[src/rtl/dmr_pkg.sv]
// Shared definitions for the byte-serial data-memory responder.
package dmr_pkg;

  localparam int WORD_BYTES = 4;

  typedef enum logic [1:0] {
    IDLE = 2'd0,
    XFER = 2'd1,
    RESP = 2'd2
  } dmr_state_e;

  // Big-endian: beat 0 carries the most significant byte (lane 3).
  function automatic logic [1:0] beat_lane(input logic [1:0] beat);
    return 2'd3 - beat;
  endfunction

  // Extract the byte of a word that travels on a given beat.
  function automatic logic [7:0] word_byte(input logic [31:0] word, input logic [1:0] beat);
    logic [1:0] lane;
    lane = beat_lane(beat);
    return word[int'(lane) * 8 +: 8];
  endfunction

  // Replace the byte of a word that travels on a given beat.
  function automatic logic [31:0] set_byte(input logic [31:0] word, input logic [1:0] beat,
                                           input logic [7:0] value);
    logic [31:0] result;
    logic [1:0]  lane;
    lane   = beat_lane(beat);
    result = word;
    result[int'(lane) * 8 +: 8] = value;
    return result;
  endfunction

endpackage

[src/rtl/data_mem_responder_byte_ram.sv]
// Byte-wide single-port storage: synchronous write, combinational read, no reset.
module byte_ram #(
  parameter int DEPTH  = 32,
  parameter int ADDR_W = $clog2(DEPTH)
) (
  input  logic              clk,
  input  logic              we,
  input  logic [ADDR_W-1:0] addr,
  input  logic [7:0]        wdata,
  output logic [7:0]        rdata
);

  logic [7:0] mem_r [DEPTH];

  // Store one byte on enabled clock edges; contents survive reset.
  always_ff @(posedge clk) begin
    if (we) begin
      mem_r[addr] <= wdata;
    end
  end

  assign rdata = mem_r[addr];

endmodule

[src/rtl/data_mem_responder.sv]
// Memory-side responder: accepts word requests and serves them one byte per cycle.
module data_mem_responder
  import dmr_pkg::*;
#(
  parameter int DEPTH  = 32,
  parameter int ADDR_W = $clog2(DEPTH)
) (
  input  logic              clk,
  input  logic              reset,
  input  logic              req_valid,
  output logic              req_ready,
  input  logic              req_write,
  input  logic [ADDR_W-1:0] req_addr,
  input  logic [31:0]       req_wdata,
  output logic              rsp_valid,
  input  logic              rsp_ready,
  output logic              rsp_write,
  output logic [31:0]       rsp_rdata
);

  dmr_state_e        state_r;
  dmr_state_e        state_s;
  logic              accept_s;
  logic              req_ready_s;
  logic              rsp_valid_s;
  logic [1:0]        beat_r;
  logic [ADDR_W-1:0] addr_r;
  logic [31:0]       wdata_r;
  logic              write_r;
  logic [31:0]       rdata_r;
  logic              req_ready_r;
  logic              rsp_valid_r;
  logic [ADDR_W-1:0] ram_addr_s;
  logic              ram_we_s;
  logic [7:0]        ram_wdata_s;
  logic [7:0]        ram_rdata_s;

  // Next-state decode; handshake outputs are precomputed here and registered.
  always_comb begin
    state_s  = state_r;
    accept_s = 1'b0;
    case (state_r)
      IDLE: begin
        if (req_valid && req_ready_r) begin
          state_s  = XFER;
          accept_s = 1'b1;
        end else begin
          state_s = IDLE;
        end
      end
      XFER: begin
        if (beat_r == 2'd3) begin
          state_s = RESP;
        end else begin
          state_s = XFER;
        end
      end
      RESP: begin
        if (rsp_ready) begin
          state_s = IDLE;
        end else begin
          state_s = RESP;
        end
      end
      default: begin
        state_s = IDLE;
      end
    endcase
    req_ready_s = (state_s == IDLE);
    rsp_valid_s = (state_s == RESP);
  end

  // Byte address wraps naturally modulo DEPTH; reset blocks the write of the current beat.
  assign ram_addr_s  = addr_r + {{(ADDR_W-2){1'b0}}, beat_r};
  assign ram_we_s    = (state_r == XFER) && write_r && !reset;
  assign ram_wdata_s = word_byte(wdata_r, beat_r);

  byte_ram #(
    .DEPTH (DEPTH),
    .ADDR_W(ADDR_W)
  ) u_ram (
    .clk  (clk),
    .we   (ram_we_s),
    .addr (ram_addr_s),
    .wdata(ram_wdata_s),
    .rdata(ram_rdata_s)
  );

  // State, request capture, beat counting and read-data assembly.
  always_ff @(posedge clk) begin
    if (reset) begin
      state_r     <= IDLE;
      beat_r      <= 2'd0;
      addr_r      <= '0;
      wdata_r     <= 32'h0000_0000;
      write_r     <= 1'b0;
      rdata_r     <= 32'h0000_0000;
      req_ready_r <= 1'b1;
      rsp_valid_r <= 1'b0;
    end else begin
      state_r     <= state_s;
      req_ready_r <= req_ready_s;
      rsp_valid_r <= rsp_valid_s;
      if (accept_s) begin
        addr_r  <= req_addr;
        wdata_r <= req_wdata;
        write_r <= req_write;
        beat_r  <= 2'd0;
        rdata_r <= 32'h0000_0000;
      end else if (state_r == XFER) begin
        beat_r <= beat_r + 2'd1;
        if (!write_r) begin
          rdata_r <= set_byte(rdata_r, beat_r, ram_rdata_s);
        end
      end
    end
  end

  assign req_ready = req_ready_r;
  assign rsp_valid = rsp_valid_r;
  assign rsp_write = write_r;
  assign rsp_rdata = rdata_r;

endmodule

[config.mk]
export PLATFORM = ihp-sg13g2
export DESIGN_NAME = data_mem_responder
export DESIGN_NICKNAME = d
export VERILOG_FILES = /design/src/rtl/dmr_pkg.sv /design/src/rtl/data_mem_responder_byte_ram.sv /design/src/rtl/data_mem_responder.sv
export SDC_FILE = /design/constraint.sdc
export NUM_CORES = 1
export LEC_CHECK = 0
export BUFFER_PORTS_ARGS = -buffer_cell sg13g2_buf_2
export CAP_MARGIN = 20
export CORE_ASPECT_RATIO = 1.75
export CORE_MARGIN = 22
export CORE_UTILIZATION = 40
export DETAILED_ROUTE_END_ITERATION = 10
export PLACE_DENSITY_LB_ADDON = 0.05
export SLEW_MARGIN = 20
export SYNTH_ARGS = -nofsm -noshare
export SYNTH_HDL_FRONTEND = slang
export SYNTH_HIERARCHICAL = 1
export SYNTH_SLANG_ARGS = --single-unit
[constraint.sdc]
create_clock -name clk -period 5.2 [get_ports clk]
set_input_delay 0.52 -clock clk [delete_from_list [all_inputs] [get_ports clk]]
set_output_delay 0.52 -clock clk [all_outputs]
set_load 0.01 [all_outputs]
# Word level (Yosys, flattened, before mapping)
# Memories as Yosys holds them, arrays and structs flattened.
# Index checks and enable logic that the tools add are counted.
[word_totals]
reg_bits = 76
mem_bits_rw = 256
inputBits = 42
output_inout_bits = 35
wordCells = 38
memories = 1
[mem_list]
columns = ["name", "depth", "width", "rd", "rd_clocked_by_memory_dff", "wr", "line_no", "source"]
rows = [
  ["u_ram.mem_r", 32, 8, 1, 0, 1, "data_mem_responder_byte_ram.sv:13", "logic [7:0] mem_r [DEPTH];"],
]
[op_classes]
add_sub_neg = 4
n_eq_ne = 4
shift = 3
muxes = 9
bitwise_logic = 1
n_reduce_logical = 8
[op_table]
columns = ["cell", "count"]
rows = [
  ["$neg 5->33", 1],
  ["$shift 8x33->32 const A", 1],
  ["$shiftx 8x33->32", 1],
  ["$bwmux 32", 1],
  ["$shiftx 32x6->8", 1],
  ["$eq 2x2->1 const B", 3],
  ["$pmux 2 s3", 1],
  ["$add 5x2->5", 1],
  ["$mux 1", 5],
  ["$logic_not 2->1", 2],
  ["$mux 2", 2],
  ["$logic_and 1x1->1", 3],
  ["$add 2x1->2 const B", 1],
  ["$eq 2x1->1 const B", 1],
  ["$reduce_and 2->1", 1],
  ["$reduce_or 2->1", 1],
  ["$sub 2x2->2 const A", 1],
  ["$logic_not 1->1", 1],
  ["$not 1->1", 1],
]

# Logic depth before layout (Yosys ltp)
[logic_depth]
word_depth = 5
ltp_mapped = 14
ltp_nobuf = 10

# Cells and area by module
# The synthesis kept the hierarchy.
[by_module_without_submodules]
columns = ["mod", "instances", "cells_each", "area_per_inst_um2", "seq_area_each_um2"]
rows = [
  ["byte_ram", 1, 979, 23247.9, 12541.1],
  ["data_mem_responder", 1, 322, 6384.9, 3674.2],
]

# Worst setup path after synthesis
# OpenSTA, ideal clock, no wires.
[synth_path]
path_kind = "register -> register"
startpoint = "reg beat_r[0]"
endpoint = "reg rdata_r[27] (netlist: rsp_rdata[27])"
setup_ps = 117
arrival_ps = 1778
required_ps = 5083
setup_slack_ps = 3305
path_stages_with_launch = 14
n_path_buf = 5
period_less_slack_ps = 1895
path_cell_list = "dfrbpq_1 -> buf_16 -> buf_1 -> nand2_1 -> xnor2_1 -> buf_8 -> buf_16 -> buf_16 -> mux2_1 -> a22oi_1 -> nand3_1 -> or4_1 -> mux2_1 -> and2_1"
[synth_via]
elab_chain_cells = 4
elab_cells_between_ends = 7
cone_classes = "add/sub: 3; shift: 2; mux: 1; memory: 1"
[synth_lines]
columns = ["element", "line_no", "source"]
rows = [
  ["start, declared", "data_mem_responder.sv:26", "logic [1:0] beat_r;"],
  ["start signal, assigned", "data_mem_responder.sv:111", "beat_r <= beat_r + 2'd1;"],
  ["$add 5x2->5", "data_mem_responder.sv:74", "assign ram_addr_s = addr_r + {{(ADDR_W-2){1'b0}}, beat_r};"],
  ["net ram_addr_s[1]", "data_mem_responder.sv:33", "logic [ADDR_W-1:0] ram_addr_s;"],
  ["$mem_v2 32x8", "-", ""],
  ["net ram_rdata_s[3]", "data_mem_responder.sv:36", "logic [7:0] ram_rdata_s;"],
  ["$shiftx 8x33->32", "dmr_pkg.sv:31", "result[int'(lane) * 8 +: 8] = value;"],
  ["$bwmux 32", "dmr_pkg.sv:31", ""],
  ["end signal, assigned", "data_mem_responder.sv:113", "rdata_r <= set_byte(rdata_r, beat_r, ram_rdata_s);"],
  ["end, declared", "data_mem_responder.sv:30", "logic [31:0] rdata_r;"],
]
# The timed path passes the listed nets, and every way through them passes these cells.
# A chain may end at the register's enable or synchronous reset.

# Worst setup path in the final report
# Same ends and word-level chain as after synthesis.

==> impl_metrics.toml <==
[run_status]
status = "finished clean"

[clock_network]
clock_sinks = 331
cts_tree = "built"
cts-root-buf = "buf_16"
htreeDepth = 3
clk_latency_ns = 0.28
cts_buffer_depth = 3
cts.repair.resized = 0
clk_pin_slew_ns = 0.02
numCtsBuffers = 51
cts_hold_buf = 0
postCtsSetupRepairBufs = 0

[hold_path]
min_from = "wdata_r[5]"
hold_end = "wdata_r[5]"
hold_depth = 2
hold_path.class = "reg2reg"

[setup_path]
reg2reg_to = "rsp_rdata[27]"
r2r_start = "beat_r[0]"
regToRegSetupSlack_ns = 2.33
start_kind = "flip-flop"
worstSetupPathType = "reg2reg"
arrival_ns = 3.03
ff2ff_path_depth = 13
crit_path_end_kind = "flip-flop"
path_max_fanout = 8
required_ns = 5.36

[drt]
drtIter0Drc = 577
ant_nets = 0
route.metal3.wl_um = 25640
wl_per_cell_um = 37.37
viasPerCell = 6.089
wl_um = 65030
drc = 0
wl_metal2_um = 37550
first_pass_iters = 4
wl_metal4_um = 1733
via_count = 10594

[logic_synthesis]
synth_top_cell_by_area = "dfrbpq_1"
synth_seq_cells = 331
synth_mux_area_share_pct = 26.50
synthXorXnorAreaFrac_pct = 0.3919
synth_area_um2 = 29630
synth.top_cell.area_share_pct = 54.72
syn_inst = 1301
synth_area_leaders = "dfrbpq_1, mux2_1, nand3_1"
ys_seq_area_share_pct = 54.72
synth.distinct_cells = 35
yosys_warnings = 4
synthSimpleGateAreaFrac_pct = 10.99
synth_comb_area_leader = "multiplexers"
syn_area_per_cell_um2 = 22.78
synth_compound_area_share_pct = 1.378
synthFlopType = "dfrbpq_1"

[sta]
slew_headroom_pct = 60.05
drv_slew = 0
fanout_violations = 0
period_minus_slack_ns = 2.869
clock_skew_ns = 0.01001
max_freq_mhz = 348.6
post-route-period-util_pct = 55.16
worst_pin_slew_ns = 1.002
hold_viol = 0
setup_violations = 0
fin_tns_setup_ns = 0
rsz0062_at_grt = "false"
whs_ns = 0.2972

[placement]
dp_hpwl_um = 51390
io_buffers = 76
gp_congestion = 0.5124

[die]
dieHeight_um = 404.1
die_w_um = 249.8
core-area_um2 = 73770
rows = 95
dieArea_um2 = 100900
taps = 0
initial_core_util_pct = 40.17
io_pins = 77

[global_routing]
grt_max_degree = 9
grt_pass1_wl_um = 93740
overflow = 0
track_usage_pct = 8.545
antenna_found_initial = 0
grt_pass1_vias = 11344

[layout]
layout-drive-gt1-share_pct = 9.080
final_common_cell = "mux2_1"
fin_nets = 1777
mostFrequentLayoutCells = "mux2_1, dfrbpq_1, tiehi, nand3_1, buf_1"
area_growth_pct = 16.13
n_antenna_cell = 0

[run]
cap_viol_max_count = 0

[power_and_ir_drop]
peakVddDrop_uv = 2295
power_leakage_nw = 2670
power.density_nw_per_um2 = 181.4
## critical path, cell delays in order (launching register included)
cell and delay, ns:
dfrbpq_1 0.19, buf_1 0.32, and3_1 0.20, o21ai_1 0.11
xnor2_1 0.33, nor2b_1 0.24, buf_1 0.19, buf_1 0.17
buf_1 0.15, nand3_1 0.07, nand4_1 0.20, or4_1 0.33
mux2_1 0.15, and2_1 0.08
## area by class of cell
| class | instances | area (µm²) |
|---|---|---|
| fill | 4157 | 39360 |
| tie | 331 | 2402 |
| multi-input combinational | 828 | 11630 |
| inverter | 2 | 10.89 |
| timing repair buffer | 190 | 1519 |
| clock buffer | 58 | 2631 |
| sequential | 331 | 16220 |
## report_power, final
group | total (mW) | internal, mW | switching (mW)
Combinational | 0.315 | 0.113 | 0.202
Clock | 2.42 | 1.62 | 0.800
Sequential | 3.51 | 3.49 | 0.0138
Total | 6.24 | 5.23 | 1.02
## synthesized netlist by cell type (2+ instances only)
| library cell | instances |
|---|---|
| buf_16 | 6 |
| a21oi_1 | 40 |
| nor4_2 | 2 |
| tiehi | 2 |
| mux2_1 | 416 |
| xnor2_1 | 5 |
| inv_1 | 2 |
| mux4_1 | 8 |
| dfrbpq_1 | 331 |
| nand3_1 | 117 |
| nand4_1 | 31 |
| xor2_1 | 3 |
| nand2_1 | 94 |
| a21o_1 | 2 |
| nor2_1 | 20 |
| nor2b_1 | 5 |
| buf_1 | 54 |
| buf_2 | 27 |
| nor3_1 | 3 |
| or4_1 | 8 |
| nand3b_1 | 4 |
| nor3_2 | 13 |
| nor2_2 | 2 |
| and3_1 | 3 |
| nand2b_1 | 6 |
| or2_1 | 3 |
| and2_1 | 34 |
| buf_8 | 12 |
| nand2_2 | 4 |
| buf_4 | 39 |
## worst max-delay path by stage
stage	start	end	slack [ns]
floorplan	beat_r[0]	rsp_rdata[27]	3.30
global placement	addr_r[1]	rsp_rdata[2]	2.27
detailed placement	addr_r[1]	rsp_rdata[18]	2.28
CTS	beat_r[0]	rsp_rdata[24]	2.28
global route	beat_r[0]	rsp_rdata[24]	2.02
finish	beat_r[0]	rsp_rdata[27]	2.33
## flip-flops by register name, summed over array words and instances, names as in the netlist
signal	cells
wdata_r	32
u_ram/mem_r	256
state_r	2
addr_r	5
rsp_rdata	32
req_ready	1
beat_r	2
rsp_write	1
## cells by family after synthesis
group                  after synthesis
XOR/XNOR                             8
AND/OR/NAND/NOR                    352
AO/OA/AOI/OAI                       44
multiplexers                       424
buffers and inverters              140
other                                2
flip-flops                         331
## layer usage
layer   global-route usage, %  vias to the layer above  share of wire [%]
Metal1                      -                     5398                  -
Metal2                  23.22                     4982                 58
Metal3                  12.03                      206                 39
Metal4                0.05542                        8                2.7
Metal5                      0                        -               0.16
## metrics by stage
stage / setup WS [ns] / total power [mW] / std cells / util, % / area, µm²
3_3_place_gp: 2.268 / 3.851 / 1682 / 43.08 / 31780
6_report: 2.332 / 6.244 / 1740 / 46.65 / 34410
3_5_place_dp: 2.277 / 3.853 / 1682 / 43.08 / 31780
5_1_grt: 2.019 / 6.403 / 1740 / 46.65 / 34410
4_1_cts: 2.276 / 6.271 / 1740 / 46.65 / 34410
2_1_floorplan: 3.305 / 3.786 / 1630 / - / 32020
Power figures use the tool's default switching activity.
